`config.mk`:
```
export PLATFORM = ihp-sg13g2
export DESIGN_NAME = crc_byte_feeder
export DESIGN_NICKNAME = d
export VERILOG_FILES = /design/src/rtl/crc_byte_feeder.sv
export SDC_FILE = /design/constraint.sdc
export NUM_CORES = 1
export LEC_CHECK = 0
export BUFFER_PORTS_ARGS = -buffer_cell sg13g2_buf_2
export CELL_PAD_IN_SITES_DETAIL_PLACEMENT = 0
export CELL_PAD_IN_SITES_GLOBAL_PLACEMENT = 1
export CORE_MARGIN = 20
export CORE_UTILIZATION = 25
export CTS_BUF_LIST = sg13g2_buf_4 sg13g2_buf_8
export DETAILED_ROUTE_END_ITERATION = 8
export PLACE_DENSITY = 0.49
export SLEW_MARGIN = 5
export SYNTH_ARGS = -nofsm -noshare
export SYNTH_HDL_FRONTEND = slang
export SYNTH_SLANG_ARGS = --single-unit
export TNS_END_PERCENT = 30
```
`constraint.sdc`:
```
create_clock -name clk -period 2.55 [get_ports clk]
set_input_delay 0.51 -clock clk [delete_from_list [all_inputs] [get_ports clk]]
set_output_delay 0.51 -clock clk [all_outputs]
set_load 0.01 [all_outputs]
```
`src/rtl/crc_byte_feeder.sv`:
```
// rtl/crc_byte_feeder.sv - serializes one byte MSB-first into a bit-serial CRC-8 engine and holds the result.
// Optional wait timeout enabled by defining CRC_FEEDER_TIMEOUT_EN.
module crc_byte_feeder #(
    parameter int TIMEOUT = 31
) (
    input  logic       clk,
    input  logic       rst,
    input  logic [7:0] in_data,
    input  logic       in_valid,
    output logic       in_ready,
    output logic       ser_din,
    output logic       ser_vld,
    output logic       crc_clr,
    input  logic [7:0] crc_in,
    input  logic       crc_vld,
    output logic [7:0] out_data,
    output logic [7:0] out_crc,
    output logic       out_err,
    output logic       out_valid,
    input  logic       out_ready
);

    typedef enum logic [2:0] {
        S_IDLE,
        S_CLR,
        S_SHIFT,
        S_WAIT,
        S_HOLD
    } state_t;

    state_t     r_state;
    state_t     w_next;
    logic [7:0] r_shift;
    logic [7:0] r_data;
    logic [7:0] r_crc;
    logic [2:0] r_bit;
    logic       w_crc_hit;
    logic       w_timeout;

    // crc_vld only means something while waiting; elsewhere it is stale or foreign
    assign w_crc_hit = (r_state == S_WAIT) && crc_vld;

`ifdef CRC_FEEDER_TIMEOUT_EN
    logic [7:0] r_wait;
    logic       r_err;

    // r_wait idles at zero outside WAIT, so it enters WAIT cleared; TIMEOUT WAIT cycles max
    assign w_timeout = (r_state == S_WAIT) && !crc_vld && (r_wait == 8'(TIMEOUT - 1));

    always_ff @(posedge clk) begin
        if (rst) begin
            r_wait <= 8'd0;
            r_err  <= 1'b0;
        end else begin
            if (r_state != S_WAIT) begin
                r_wait <= 8'd0;
            end else begin
                r_wait <= r_wait + 8'd1;
            end
            if (w_crc_hit) begin
                r_err <= 1'b0;
            end else if (w_timeout) begin
                r_err <= 1'b1;
            end
        end
    end

    assign out_err = r_err;
`else
    assign w_timeout = 1'b0;
    assign out_err   = 1'b0;
`endif

    always_comb begin
        w_next = r_state;
        case (r_state)
            S_IDLE:  if (in_valid) w_next = S_CLR;
            S_CLR:   w_next = S_SHIFT;
            S_SHIFT: if (r_bit == 3'd7) w_next = S_WAIT;
            S_WAIT:  if (w_crc_hit || w_timeout) w_next = S_HOLD;
            S_HOLD:  if (out_ready) w_next = S_IDLE;
            default: w_next = S_IDLE;
        endcase
    end

    always_ff @(posedge clk) begin
        if (rst) begin
            r_state <= S_IDLE;
            r_shift <= 8'd0;
            r_data  <= 8'd0;
            r_crc   <= 8'd0;
            r_bit   <= 3'd0;
        end else begin
            r_state <= w_next;
            case (r_state)
                S_IDLE: begin
                    if (in_valid) begin
                        r_shift <= in_data;
                        r_data  <= in_data;
                    end
                end
                S_CLR: begin
                    r_bit <= 3'd0;
                end
                S_SHIFT: begin
                    r_shift <= {r_shift[6:0], 1'b0};
                    r_bit   <= r_bit + 3'd1;
                end
                S_WAIT: begin
                    if (w_crc_hit) begin
                        r_crc <= crc_in;
                    end else if (w_timeout) begin
                        r_crc <= 8'h00;
                    end
                end
                default: begin
                end
            endcase
        end
    end

    assign in_ready  = (r_state == S_IDLE);
    assign crc_clr   = (r_state == S_CLR);
    assign ser_vld   = (r_state == S_SHIFT);
    assign ser_din   = ser_vld & r_shift[7];
    assign out_valid = (r_state == S_HOLD);
    assign out_data  = r_data;
    assign out_crc   = r_crc;

endmodule

```
`ihp-sg13g2_excerpts/config.mk`:
```
# Some lines of ihp-sg13g2/config.mk
# A value set with ?= is a default, which the design's own settings replace.
export DONT_USE_CELLS += \
sg13g2_lgcp_1 \
sg13g2_sighold \
sg13g2_slgcp_1 \
sg13g2_dfrbp_2
export CORE_MARGIN ?= 17.5
export PLACE_DENSITY ?= 0.65
export MIN_ROUTING_LAYER    ?= Metal2
export MAX_ROUTING_LAYER    ?= Metal5
```
`ihp-sg13g2_excerpts/tech.lef`:
```
# Some lines of ihp-sg13g2/lef/sg13g2_tech.lef
LAYER Metal2
  TYPE ROUTING ;
  DIRECTION VERTICAL ;
  PITCH 0.48 ;
  WIDTH 0.20 ;
END Metal2
LAYER Metal3
  TYPE ROUTING ;
  DIRECTION HORIZONTAL ;
  PITCH 0.42 ;
  WIDTH 0.20 ;
END Metal3
LAYER Metal4
  TYPE ROUTING ;
  DIRECTION VERTICAL ;
  PITCH 0.48 ;
  WIDTH 0.20 ;
END Metal4
LAYER Metal5
  TYPE ROUTING ;
  DIRECTION HORIZONTAL ;
  PITCH 0.42 ;
  WIDTH 0.20 ;
END Metal5
# Some lines of ihp-sg13g2/lef/sg13g2_stdcell.lef
SITE CoreSite
  CLASS CORE ;
  SIZE 0.48 BY 3.78 ;
END CoreSite
```
`ihp-sg13g2_excerpts/setRC.tcl`:
```
# Some lines of ihp-sg13g2/setRC.tcl
# Resistance in kohm and capacitance in pF, per um of wire. Final timing uses extracted values instead.
set_layer_rc -layer Metal2 -resistance 2.53519E-03 -capacitance 1.69121E-04
set_layer_rc -layer Metal3 -resistance 1.54329E-03 -capacitance 1.82832E-04
set_layer_rc -layer Metal4 -resistance 6.31424E-04 -capacitance 1.66454E-04
set_layer_rc -layer Metal5 -resistance 6.84051E-04 -capacitance 8.57431E-05
set_wire_rc -signal -resistance 2.07259E-03 -capacitance 1.73072E-04
set_wire_rc -clock -resistance 2.48603E-03 -capacitance 1.44812E-04
```
`ihp-sg13g2_excerpts/cells.lib`:
```
/* Parts of the Liberty data used for synthesis and timing (excerpt, values as in the source). It
   holds, for a selection of cell families, the type with the most instances after synthesis of run
   1. It also covers part of the worst setup path after synthesis of run 1. Delay tables are given
   for some arcs of that path, cut to the rows and columns near its slews and loads. Of an arc's
   conditions, only those that set its delay on the path are kept. Further tables are examples, with
   their first few index points only. Everything else is left out. */
/* ihp-sg13g2/lib/sg13g2_stdcell_typ_1p20V_25C.lib */
library (sg13g2_stdcell_typ_1p20V_25C) {
  delay_model : table_lookup;
  capacitive_load_unit (1,pf);
  leakage_power_unit : "1pW";
  time_unit : "1ns";
  voltage_unit : "1V";
  nom_temperature : 25;
  nom_voltage : 1.2;
  operating_conditions (sg13g2_stdcell_typ_1p20V_25C) {
    process : 1;
    temperature : 25;
    voltage : 1.2;
  }
  power_lut_template (POWER_7x7ds1) {
    variable_1 : input_transition_time;
    variable_2 : total_output_net_capacitance;
  }
  lu_table_template (TIMING_DELAY_7x7ds1) {
    variable_1 : input_net_transition;
    variable_2 : total_output_net_capacitance;
  }
  power_lut_template (passive_POWER_7x1ds1) {
    variable_1 : input_transition_time;
  }
  cell (sg13g2_a21oi_1) {
    area : 9.072;
    cell_leakage_power : 114.477;
    pin (Y) {
      direction : "output";
      function : "!((A1*A2)+B1)";
      max_capacitance : 0.3;
    }
    pin (A1) {
      direction : "input";
      capacitance : 0.00301392;
      rise_capacitance : 0.00298592;
      fall_capacitance : 0.00304192;
    }
    pin (A2) {
      direction : "input";
      capacitance : 0.00304949;
      rise_capacitance : 0.00309582;
      fall_capacitance : 0.00300316;
    }
    pin (B1) {
      direction : "input";
      capacitance : 0.00287829;
      rise_capacitance : 0.0029488;
      fall_capacitance : 0.00280779;
    }
  }
  cell (sg13g2_dfrbpq_1) {
    area : 48.9888;
    cell_leakage_power : 510.516;
    pin (Q) {
      direction : "output";
      function : "IQ";
      max_capacitance : 0.3;
    }
    pin (CLK) {
      direction : "input";
      capacitance : 0.00276968;
      rise_capacitance : 0.00296935;
      fall_capacitance : 0.00253673;
      internal_power () {
        rise_power (passive_POWER_7x1ds1) {
          index_1 ("0.0186, 0.0966, 0.174");
          values ( \
            "0.0110468, 0.0106605, 0.0106869" \
          );
        }
      }
    }
    pin (D) {
      direction : "input";
      capacitance : 0.00141962;
      rise_capacitance : 0.00140953;
      fall_capacitance : 0.00142972;
    }
    pin (RESET_B) {
      direction : "input";
      capacitance : 0.00508666;
      rise_capacitance : 0.00509659;
      fall_capacitance : 0.00507838;
    }
    ff (IQ,IQN) {
      clear : "RESET_B'";
      clocked_on : "CLK";
      next_state : "D";
    }
  }
  cell (sg13g2_mux2_1) {
    area : 18.144;
    pin (X) {
      direction : "output";
      function : "(!S*A0)+(S*A1)";
      max_capacitance : 0.3;
      timing () {
        related_pin : "S";
        timing_sense : negative_unate;
        timing_type : combinational;
        when : "(A0 * !A1)";
        cell_fall (TIMING_DELAY_7x7ds1) {
          index_1 ("0.174, 0.3294, 0.6408");
          index_2 ("0.001, 0.0234");
          values ( \
            "0.193266, 0.259153", \
            "0.223782, 0.289763", \
            "0.268417, 0.334422" \
          );
        }
      }
    }
    pin (A0) {
      direction : "input";
      capacitance : 0.00278055;
      rise_capacitance : 0.00282301;
      fall_capacitance : 0.00273808;
    }
    pin (A1) {
      direction : "input";
      capacitance : 0.00288461;
      rise_capacitance : 0.0029269;
      fall_capacitance : 0.00284232;
    }
    pin (S) {
      direction : "input";
      capacitance : 0.00505031;
      rise_capacitance : 0.00509659;
      fall_capacitance : 0.00500403;
    }
  }
  cell (sg13g2_nand3_1) {
    area : 9.072;
    pin (Y) {
      direction : "output";
      function : "!(A*B*C)";
      max_capacitance : 0.3;
      timing () {
        related_pin : "C";
        timing_sense : negative_unate;
        timing_type : combinational;
        cell_fall (TIMING_DELAY_7x7ds1) {
          index_1 ("0.0186, 0.0966");
          index_2 ("0.001, 0.0234, 0.039");
          values ( \
            "0.0571511, 0.192513, 0.285443", \
            "0.0828929, 0.223763, 0.317191" \
          );
        }
      }
    }
    pin (A) {
      direction : "input";
      capacitance : 0.00287977;
      rise_capacitance : 0.00291574;
      fall_capacitance : 0.0028438;
    }
    pin (B) {
      direction : "input";
      capacitance : 0.00300949;
      rise_capacitance : 0.00311491;
      fall_capacitance : 0.00290407;
    }
    pin (C) {
      direction : "input";
      capacitance : 0.00297917;
      rise_capacitance : 0.00310025;
      fall_capacitance : 0.00285809;
    }
  }
  cell (sg13g2_nand4_1) {
    area : 10.8864;
    cell_leakage_power : 91.5718;
    pin (Y) {
      direction : "output";
      function : "!(A*B*C*D)";
      max_capacitance : 0.3;
    }
    pin (A) {
      direction : "input";
      capacitance : 0.00287103;
      rise_capacitance : 0.00290247;
      fall_capacitance : 0.00283958;
    }
    pin (B) {
      direction : "input";
      capacitance : 0.00301034;
      rise_capacitance : 0.00310698;
      fall_capacitance : 0.00291369;
    }
    pin (C) {
      direction : "input";
      capacitance : 0.00302907;
      rise_capacitance : 0.00313842;
      fall_capacitance : 0.00291972;
    }
    pin (D) {
      direction : "input";
      capacitance : 0.00299934;
      rise_capacitance : 0.00312127;
      fall_capacitance : 0.00287742;
    }
  }
  cell (sg13g2_nor2_2) {
    area : 10.8864;
    pin (Y) {
      direction : "output";
      function : "!(A+B)";
      max_capacitance : 0.3;
      timing () {
        related_pin : "B";
        timing_sense : negative_unate;
        timing_type : combinational;
        cell_rise (TIMING_DELAY_7x7ds1) {
          index_1 ("0.0966, 0.174, 0.3294");
          index_2 ("0.039, 0.0648");
          values ( \
            "0.179925, 0.255235", \
            "0.212425, 0.289809", \
            "0.266687, 0.354271" \
          );
        }
      }
    }
    pin (A) {
      direction : "input";
      capacitance : 0.00580332;
      rise_capacitance : 0.0057576;
      fall_capacitance : 0.00584904;
    }
    pin (B) {
      direction : "input";
      capacitance : 0.00560432;
      rise_capacitance : 0.00575112;
      fall_capacitance : 0.00545751;
    }
  }
  cell (sg13g2_nor2b_1) {
    area : 9.072;
    cell_leakage_power : 130.258;
    pin (Y) {
      direction : "output";
      function : "!(A+!B_N)";
      max_capacitance : 0.3;
      internal_power () {
        related_pin : "B_N";
        rise_power (POWER_7x7ds1) {
          index_1 ("0.0186, 0.0966");
          index_2 ("0.001, 0.0234, 0.039");
          values ( \
            "0.00436584, 0.0045332, 0.00452125", \
            "0.00426615, 0.00448037, 0.00457411" \
          );
        }
      }
    }
    pin (A) {
      direction : "input";
      capacitance : 0.00292348;
      rise_capacitance : 0.00299738;
      fall_capacitance : 0.00284958;
    }
    pin (B_N) {
      direction : "input";
      capacitance : 0.00226593;
      rise_capacitance : 0.00229613;
      fall_capacitance : 0.00223574;
    }
  }
}
```
Word-level counts from Yosys, hierarchy flattened --
Cells that the tools add are included.
Cells by class: add/subtract/negate cells 1, equal/unequal tests 9, mux-type cells 9, bitwise logic cells 1, reductions and logical operators 8
Operators with widths (count):
- $mux 8 | 2
- $pmux 8 s2 | 1
- $pmux 3 s5 | 1
- $mux 3 | 4
- $eq 3x2->1 const B | 2
- $eq 3x3->1 const B | 2
- $pmux 3 s2 | 1
- $reduce_and 2->1 | 3
- $ne 2x1->1 const B | 2
- $ne 2x2->1 const B | 2
- $reduce_and 4->1 | 1
- $reduce_bool 2->1 | 2
- $add 3x1->3 const B | 1
- $eq 3x1->1 const B | 1
- $logic_not 3->1 | 1
- $and 1x1->1 | 1
- $logic_and 1x1->1 | 1
Word-level totals: flip-flop bits (word level) 30, input bits 21, output and inout bits 22

Depth between registers and ports, before layout --
Gate-level depths: netlist of run 1.
word-level depth 4, gate-level depth with buffers 6, depth with buffers taken out 4

Worst setup path after synthesis of run 1 --
Ideal clock, no wire load.
kind input to register, start input port crc_vld, end register r_crc[0] (netlist: out_crc[0]), library setup time 0.122 ns, data arrival time 1.008 ns, required time 2.428 ns, slack 1.420 ns, stages 3, path buffers 0, path through nand3_1 > nor2_2 > mux2_1
Between the ends: word-level cells in the longest chain between the ends 2
Ends and longest elaborated chain:
- start, declared | RTL line 15 | input logic crc_vld,
- $logic_and 1x1->1 | RTL line 41 | assign w_crc_hit = (r_state == S_WAIT) && crc_vld;
- $reduce_and 2->1 (no line)
- end signal, assigned | RTL line 111 | r_crc <= crc_in;
- end, declared | RTL line 35 | logic [7:0] r_crc;
No other way between the ends. A chain may end at the register's enable or synchronous reset.

Worst setup path in the final report of run 1 --
start register r_state[0], end output port in_ready
Between the ends: word-level cells in the longest chain between the ends 1
Ends and longest elaborated chain:
- start, declared | RTL line 31 | state_t r_state;
- start signal, assigned | RTL line 94 | r_state <= w_next;
- $logic_not 3->1 | RTL line 122 | assign in_ready = (r_state == S_IDLE);
- end, declared | RTL line 10 | output logic in_ready,
No other way between the ends.

Use of the excerpt's cells after synthesis of run 1 --
Instances and area:
- dfrbpq_1 | count 30, area of all instances 1469.7 µm²
- nor2b_1 | count 21, area of all instances 190.5 µm²
- nand4_1 | count 14, area of all instances 152.4 µm²
- a21oi_1 | count 13, area of all instances 117.9 µm²
- nand3_1 | count 12, area of all instances 108.9 µm²
- mux2_1 | count 8, area of all instances 145.2 µm²
- nor2_2 | count 2, area of all instances 21.8 µm²
- types not in the excerpt (23) | count 80, area of all instances 830.9 µm²
- all cells | count 180, area of all instances 3037.2 µm²

Slew, load and delay along the worst setup path after synthesis of run 1 --
Ideal clock, no wire load.
Launch: kind input to register, arrival at the input port 0.5100 ns
Arcs:
- nand3_1 | pins C -> Y, edge in and out rise -> fall, input transition 0.0000 ns, fanout 3, load capacitance 0.0105 pF, arc delay 0.1080 ns, arrival at the output 0.6180 ns
- nor2_2 | pins B -> Y, edge in and out fall -> rise, input transition 0.1148 ns, fanout 8, load capacitance 0.0408 pF, arc delay 0.1928 ns, arrival at the output 0.8108 ns
- mux2_1 | pins S -> X, edge in and out rise -> fall, input transition 0.1893 ns, fanout 1, load capacitance 0.0014 pF, arc delay 0.1975 ns, arrival at the output 1.0083 ns
At the end point: data arrival time 1.0083 ns, required time 2.4282 ns, slack 1.4200 ns

==> results of run 1 <==
final timing paths:
path	from	end	slack [ns]	depth (start not counted)
worst min register to register	out_data[2]$_SDFFE_PP0P_	out_data[2]$_SDFFE_PP0P_	0.31	2
worst max register to register	r_state[0]$_SDFFE_PP0P_	r_shift[0]$_SDFFE_PP0P_	1.17	7
worst min-delay path	out_data[2]$_SDFFE_PP0P_	out_data[2]$_SDFFE_PP0P_	0.31	2
worst max-delay path	r_state[0]$_SDFFE_PP0P_	in_ready	0.91	5
layout make-up:
cell class	count	area, sq um	share of cell area [%]
Clock buffer	9	130.6	3.502
Clock inverter	2	10.89	0.2918
Inverter	5	32.66	0.8755
Multi-Input combinational cell	125	1330	35.65
Sequential cell	30	1470	39.40
Tie cell	31	225.0	6.031
Timing Repair Buffer	63	531.6	14.25
cell usage after synthesis, drive strengths merged:
master / n / share of area, %
nand2: 1 / 0.24
nor2b: 21 / 6.3
and3: 1 / 0.42
nor2: 5 / 1.4
nand2b: 9 / 2.7
a21oi: 13 / 3.9
or2: 1 / 0.30
nor4: 1 / 0.36
o21ai: 11 / 3.3
nand3: 12 / 3.6
nand3b: 8 / 3.3
a221oi: 9 / 4.3
tiehi: 1 / 0.24
buf: 18 / 6.3
mux2: 8 / 4.8
and4: 1 / 0.48
dfrbpq: 30 / 48
a22oi: 3 / 1.1
tielo: 1 / 0.24
and2: 3 / 0.90
nor3: 2 / 0.60
or3: 1 / 0.42
nand4: 14 / 5.0
a21o: 1 / 0.42
inv: 5 / 1.1
power breakdown:
group / internal, uW / switching [uW]
registers: 672 / 11.9
clock network: 131 / 119
logic: 52.9 / 78.2
per-stage QoR:
stage	setup slack (ns)	hold WS, ns	power, uW	utilization [%]
floorplan	1.420	0.3049	786.9	-
finish	0.9083	0.3060	1065	32.06
global placement	1.159	0.2984	826.1	30.85
detailed placement	1.144	0.2985	824.4	30.85
global route	0.8208	0.3310	1114	32.06
CTS	0.8938	0.3103	1080	32.06
cell families after synthesis:
logic type / Yosys count / share of synthesized area [%]
buffers and inverters: 23 / 7.348
multiplexers: 8 / 4.779
flip-flops: 30 / 48.39
AO/OA/AOI/OAI: 37 / 12.96
other: 2 / 0.4779
AND/OR/NAND/NOR: 80 / 26.05
placed cells by master (no fill, tap or decap), types with 2 or more instances in the layout:
| cell | synthesis | layout |
|---|---|---|
| a21oi_1 | 13 | 13 |
| a221oi_1 | 9 | 9 |
| a22oi_1 | 3 | 3 |
| and2_1 | 3 | 3 |
| buf_1 | 12 | 22 |
| buf_2 | 2 | 41 |
| buf_4 | 1 | 9 |
| dfrbpq_1 | 30 | 30 |
| inv_1 | 4 | 6 |
| mux2_1 | 8 | 8 |
| nand2b_1 | 9 | 9 |
| nand3_1 | 12 | 12 |
| nand3b_1 | 8 | 8 |
| nand4_1 | 14 | 14 |
| nor2_1 | 3 | 3 |
| nor2_2 | 2 | 2 |
| nor2b_1 | 21 | 21 |
| nor3_1 | 2 | 2 |
| o21ai_1 | 11 | 11 |
| tiehi | 1 | 30 |
routing by layer:
metal / routed length (um) / track usage (%) / vias to the layer above
Metal2: 3087 / 9.080 / 640
Metal3: 3139 / 7.084 / 10
Metal4: 74 / 0 / 0
Metal1: - / - / 813
Metal5: 0 / 0 / -
state kept, by name (all words and copies together), names as in the netlist:
signal / count
out_data: 8
out_crc: 8
r_bit: 3
r_shift: 8
r_state: 3
critical path, stage by stage, from the launching register on:
cell      delay [ns]
dfrbpq_1        0.22
buf_1           0.17
or3_1           0.21
inv_4           0.05
buf_1           0.14
buf_2           0.12
==> flow_summary.json, run 1 <==
{
  "status": "finished clean",
  "grt_pass1_vias": 1612,
  "grt_max_degree": 9,
  "finalCriticalPeriod_ns": 1.642,
  "routedWlPerCell_um": 23.78,
  "crit_type": "reg -> out",
  "taps": 0,
  "final_cells": 265,
  "coreArea_sq_mm": 0.01163,
  "relSlewSlack_pct": 89.93,
  "yosys.cell_types.count": 30,
  "postRouteAntennaNets": 0,
  "gp_congestion": 0.4989,
  "die_x_um": 150.2,
  "end_kind": "primary output",
  "cts_setup_buffers": 0,
  "worst_slew_pin_slew_ns": 0.2524,
  "place_area_sq_mm": 0.003589,
  "synth_seq_cells": 30,
  "cts.sinks": 30,
  "period_share_pct": 64.38,
  "antenna_found_initial": 0,
  "die_h_um": 150.2,
  "dr.pass1.iters": 4,
  "cts_tree": "done",
  "cts-root-buf": "buf_4",
  "ios": 43,
  "cts_buffers": 9,
  "vias": 1463,
  "clock_latency_ns": 0.22,
  "cp.arrival_ns": 1.13,
  "peakVddDrop_v": 0.002655,
  "drive_gt1_share_pct": 20.00,
  "fin_area_sq_mm": 0.003730,
  "clock_skew_ns": 0.003090,
  "rows": 28,
  "cts_resized": 0,
  "ys_warn_count": 1,
  "final-max-slew-violation-count": 0,
  "die_area_sq_mm": 0.02257,
  "dpl.hpwl_mm": 4.935,
  "holdBufCountCts": 0,
  "initialDrtViolationCount": 59,
  "cp_max_fo": 8,
  "max_freq_mhz": 609.1,
  "place_inst": 254,
  "p_leak_uw": 0.5023,
  "antennaDiodeCount": 0,
  "hold_class": "reg -> reg",
  "drv_fanout": 0,
  "floorplan.initialDensity_pct": 26.11,
  "avgSynthCellArea_sq_um": 16.87,
  "startpoint_type": "register",
  "vias_per_cell": 5.521,
  "synth-seq-area-share_pct": 48.39,
  "syn_inst": 180,
  "power_density_mw_per_mm2": 285.6,
  "fillers": 801,
  "routed_wl_mm": 6.301,
  "htree_levels": 3,
  "setup_tns_ns": 0,
  "rsz0062_at_grt": "no",
  "setup_violations": 0,
  "required_ns": 2.04,
  "drc": 0,
  "hold_viol": 0,
  "syn_to_final_growth_pct": 22.82,
  "synth_area_sq_mm": 0.003037,
  "gr-total-overflow": 0,
  "nets": 286,
  "track_usage_pct": 3.990,
  "grt_pass1_wl_mm": 9.784,
  "cts.clk_slew.worst_paths_ns": 0.04,
  "port_buffers": 41,
  "clockBufferDepth": 2,
  "drv_cap": 0
}
No activity file was read; power rests on OpenSTA's default activity.
==> inputs of run 2 (changes only) <==
Settings changed: ABC_AREA from default to 1, PLACE_DENSITY 0.49 to 0.5.
Clock period 2.55 ns to 1.6 ns, I/O delays scaled along.
==> flow_summary.json, run 2 <==
{
  "status": "finished clean",
  "floorplan.initialDensity_pct": 26.28,
  "critPathTopFamily": "buffers and inverters",
  "synthTopCellsByCount": "dfrbpq_1, a21oi_1, inv_1, nand2_1",
  "setup_violations": 0,
  "crit_type": "reg -> out",
  "syn_to_final_growth_pct": 25.24,
  "clockBufferDepth": 2,
  "hold_viol": 0,
  "end_kind": "primary output",
  "p_sw_share_pct": 24.93,
  "synth-seq-area-share_pct": 55.41,
  "synth_area_sq_mm": 0.002653,
  "drv_cap": 0,
  "rows": 26,
  "die_h_um": 143.0,
  "peakVddDrop_v": 0.003880,
  "multiInputGateArea_sq_um": 912.6,
  "holdBufCountCts": 0,
  "cp_max_fo": 8,
  "synth_most_common_cell": "dfrbpq_1",
  "taps": 0,
  "routedWlPerCell_um": 21.10,
  "routed_wl_mm": 5.169,
  "dr.pass1.iters": 2,
  "drive_gt1_share_pct": 26.12,
  "syn_inst": 166,
  "cts_tree": "done",
  "place_area_sq_mm": 0.003181,
  "htree_levels": 3,
  "power_uw": 2126,
  "vias_per_cell": 4.727,
  "cp_slowest_cell": "dfrbpq_1",
  "postRouteAntennaNets": 0,
  "grt_max_degree": 9,
  "seqPwrFrac_pct": 59.2,
  "p_leak_uw": 0.4270,
  "required_ns": 1.28,
  "setup_tns_ns": 0,
  "grt_pass1_vias": 1293,
  "ys_warn_count": 1,
  "yosys.area_share.simple_pct": 17.58,
  "clock_skew_ns": 0.003249,
  "hp-start": "rst",
  "finalCriticalPeriod_ns": 1.293,
  "p_clk_share_pct": 18.6,
  "layout_common_cells": "buf_2, dfrbpq_1, tiehi",
  "synth_xor_area_share_pct": 0,
  "rsz0062_at_grt": "no",
  "gr-total-overflow": 0,
  "seqCellArea_sq_mm": 0.001470,
  "nets": 266,
  "power.internal_uw": 1595,
  "grt_pass1_wl_mm": 8.078,
  "fin_area_sq_mm": 0.003322,
  "synthTopCellsByArea": "dfrbpq_1, a21oi_1, nand2_1, inv_1, o21ai_1",
  "hold_class": "in -> reg",
  "worst_slew_pin_slew_ns": 0.4221,
  "switching_power_uw": 530.0,
  "fillers": 712,
  "synth_top_area_share_pct": 55.41,
  "startpoint_type": "register",
  "initialDrtViolationCount": 49,
  "avgSynthCellArea_sq_um": 15.98,
  "max_stage_delay_ns": 0.26,
  "power_frac_comb_pct": 22.2,
  "relSlewSlack_pct": 83.16,
  "cts.clk_slew.worst_paths_ns": 0.04,
  "cts_buffers": 9,
  "muxShareOfSynthArea_pct": 0,
  "gp_congestion": 0.4940,
  "synth_compound_area_share_pct": 16.82,
  "drc": 0,
  "port_buffers": 41,
  "yosys.cell_types.count": 23,
  "cp.arrival_ns": 0.97,
  "critPathLaunch": "r_state[1]$_SDFFE_PP0P_",
  "dpl.hpwl_mm": 4.121,
  "max_freq_mhz": 773.3,
  "antenna_found_initial": 0,
  "cts.sinks": 30,
  "antennaDiodeCount": 0,
  "vias": 1158,
  "coreArea_sq_mm": 0.01010,
  "final-max-slew-violation-count": 0,
  "synth_seq_cells": 30,
  "period_share_pct": 80.82,
  "synth_comb_area_leader": "simple AND/OR/NAND/NOR gates",
  "cts-root-buf": "buf_4",
  "cts_resized": 0,
  "drv_fanout": 0,
  "clock_latency_ns": 0.22,
  "reg2reg_from": "r_state[1]$_SDFFE_PP0P_",
  "cts_setup_buffers": 0,
  "power_density_mw_per_mm2": 639.9,
  "die_x_um": 143.0,
  "layout_commonest_cell": "buf_2",
  "path_buf_inv": 2,
  "track_usage_pct": 3.832,
  "synth_ff_type": "dfrbpq_1",
  "yosysTopAreaCell": "dfrbpq_1",
  "die_area_sq_mm": 0.02045,
  "crit_chain": "inv_1 > nor3_2 > buf_2",
  "ios": 43
}
[run 2: cells by family (layout without fill, tap and decap cells)]
kind of cell,count (synthesis),count (layout)
other,2,31
DFF,30,30
AOI/OAI and AO/OA,45,45
buffers and inverters,34,84
and+or+nand+nor,55,55
[run 2: metrics by stage]
| stage | hold slack [ns] | utilization [%] | setup slack [ns] | cells |
|---|---|---|---|---|
| 5_1_grt | 0.2457 | 32.91 | 0.1743 | 245 |
| 2_1_floorplan | 0.2842 | - | 0.7251 | 195 |
| 6_report | 0.2579 | 32.91 | 0.3068 | 245 |
| 3_3_place_gp | 0.2782 | 31.51 | 0.3929 | 234 |
| 3_5_place_dp | 0.2798 | 31.51 | 0.4046 | 234 |
| 4_1_cts | 0.2495 | 32.91 | 0.2666 | 245 |
[run 2: area by class of cell]
| class | instances | area share, % |
|---|---|---|
| clock inverter | 2 | 0.3277 |
| multi-input combinational | 100 | 27.47 |
| timing repair buffer | 49 | 13.22 |
| inverter | 24 | 4.042 |
| sequential | 30 | 44.24 |
| tie | 31 | 6.772 |
| clock buffer | 9 | 3.932 |
[run 2: path summary, 6_finish.rpt]
kind	end	slack, ns	depth (start not counted)
min	r_state[2]$_SDFFE_PP0P_	0.26	2
max reg2reg	r_shift[4]$_SDFFE_PP0P_	0.44	7
max	ser_vld	0.31	3
min reg2reg	out_crc[6]$_SDFFE_PP0P_	0.29	2
[run 2: metal layers]
| metal | vias to the layer above | wire [um] | global-route usage, % |
|---|---|---|---|
| Metal5 | - | 0 | 0 |
| Metal1 | 688 | - | - |
| Metal2 | 468 | 2845 | 9.146 |
| Metal4 | 0 | 16 | 0 |
| Metal3 | 2 | 2307 | 6.481 |
[run 2: power groups by stage]
stage | Sequential (uW) | Combinational, uW | Clock, uW
after global routing | 1270 | 545 | 448
after detailed placement | 1270 | 484 | 0
after CTS | 1260 | 487 | 420
after global placement | 1270 | 493 | 0
final | 1260 | 472 | 396
after floorplan | 1270 | 331 | 0
[run 2: worst reg2reg max path, stage by stage, from the launching register on]
cell and delay [ns]:
dfrbpq_1 0.24, inv_1 0.12, nand3_1 0.23, buf_4 0.15, buf_1 0.12, nor2b_2 0.07
inv_2 0.04, a21oi_2 0.06
==> inputs of run 3 (changes only) <==
Settings changed: PLACE_DENSITY 0.5 to 0.52.
Clock period 1.6 ns to 1.14 ns, I/O delays scaled along.
==> flow_summary.json, run 3 (synthesis gave the netlist of run 2 again) <==
{
  "die_area_sq_mm": 0.02045,
  "vias_per_cell": 4.798,
  "required_ns": 1.23,
  "drc": 0,
  "layout_commonest_cell": "buf_2",
  "rows": 26,
  "wl_metal4_um": 18,
  "final-max-slew-violation-count": 0,
  "place_ws_ns": 0.1222,
  "cts.clk_slew.worst_paths_ns": 0.04,
  "antennaDiodeCount": 0,
  "cts_tree": "done",
  "gp_congestion": 0.4799,
  "seqPwrFrac_pct": 58.2,
  "rsz0062_at_grt": "no",
  "worst_slew_pin_slew_ns": 0.4097,
  "routed_wl_mm": 5.269,
  "taps": 0,
  "port_buffers": 41,
  "wl_metal3_mm": 2.468,
  "coreArea_sq_mm": 0.01010,
  "hold_viol": 0,
  "cts.sinks": 30,
  "p_clk_share_pct": 18.1,
  "switching_power_uw": 758.4,
  "setup_violations": 0,
  "p_sw_share_pct": 24.93,
  "dpl.hpwl_mm": 4.168,
  "grt_max_degree": 9,
  "place_inst": 236,
  "finalCriticalPeriod_ns": 1.042,
  "dr.pass1.iters": 4,
  "end_kind": "register",
  "postRouteAntennaNets": 0,
  "vias": 1209,
  "routedWlPerCell_um": 20.91,
  "status": "finished clean",
  "grt_pass1_vias": 1338,
  "crit_type": "reg -> reg",
  "ios": 43,
  "gr-total-overflow": 0,
  "antenna_found_initial": 0,
  "peakVddDrop_v": 0.005459,
  "power_frac_comb_pct": 23.8,
  "initialDrtViolationCount": 36,
  "drv_fanout": 0,
  "drive_gt1_share_pct": 30.56,
  "final_cells": 252,
  "die_h_um": 143.0,
  "drv_cap": 0,
  "cp_max_fo": 8,
  "max_freq_mhz": 959.3,
  "period_share_pct": 91.44,
  "power.internal_uw": 2283,
  "die_x_um": 143.0,
  "layout_common_cells": "buf_2, tiehi, dfrbpq_1",
  "setup_ws_ns": 0.09759,
  "floorplan.initialDensity_pct": 26.28,
  "power_density_mw_per_mm2": 893.6,
  "cts-root-buf": "buf_4",
  "relSlewSlack_pct": 83.66,
  "startpoint_type": "register",
  "clock_skew_ns": 0.003074,
  "power_uw": 3042,
  "wl_metal2_mm": 2.781,
  "clockBufferDepth": 2,
  "grt_pass1_wl_mm": 7.999,
  "hold_slack_ns": 0.1850,
  "htree_levels": 3,
  "track_usage_pct": 3.772,
  "setup_tns_ns": 0,
  "cts_buffers": 9,
  "hold_class": "in -> reg",
  "cp.arrival_ns": 1.13,
  "syn_to_final_growth_pct": 28.32,
  "p_leak_uw": 0.4251,
  "nets": 273,
  "holdBufCountCts": 0,
  "clock_latency_ns": 0.22
}
## run 3: final timing paths
path	startpoint	end	slack, ns	cells past startpoint
worst max-delay path	r_state[2]$_SDFFE_PP0P_	out_data[3]$_SDFFE_PP0P_	0.1	8
worst min-delay path	rst	r_shift[0]$_SDFFE_PP0P_	0.18	2
worst max register to register	r_state[2]$_SDFFE_PP0P_	out_data[3]$_SDFFE_PP0P_	0.1	8
worst min register to register	out_crc[0]$_SDFFE_PP0P_	out_crc[0]$_SDFFE_PP0P_	0.28	2
## run 3: what timing repair did
item,in CTS,in global routing
cloned,0,0
pin swaps,0,2
setup buffers,0,5
setup endpoints to repair,1,4
gates resized for setup,1,7
## run 3: cell type report
cell class,instances,area [sq um]
clock inverters,2,10.89
clock buffers,9,130.6
repair buffers,56,499.0
inverters,24,136.1
multi-input cells,100,927.2
tie cells,31,225.0
fillers,696,6692
flip-flops and latches,30,1475
## run 3: metrics by stage
step	instance area, sq um	utilization, %
3_3_place_gp	3204	31.74
2_1_floorplan	2863	-
3_5_place_dp	3204	31.74
6_report	3404	33.72
5_1_grt	3404	33.72
4_1_cts	3349	33.18
## run 3: critical path, stage by stage (launching register included)
cell and delay (ns):
dfrbpq_2 0.22, nor2_2 0.12, buf_1 0.09, nand3_1 0.07, buf_4 0.11, buf_2 0.12
nor2b_1 0.07, inv_1 0.05, a21oi_1 0.07
## run 3: metal layers
metal | track usage, % | vias up | part of all wire [%]
Metal4 | 0 | 0 | 0.34
Metal5 | 0 | - | 0
Metal2 | 8.683 | 504 | 53
Metal1 | - | 701 | -
Metal3 | 6.622 | 4 | 47
## run 3: power groups by stage
stage	sequential, uW	clock, uW	combinational, uW
3_3_place_gp	1780	0	706
5_1_grt	1780	623	831
6_report	1770	550	723
3_5_place_dp	1780	0	701
4_1_cts	1760	578	709
2_1_floorplan	1780	0	465
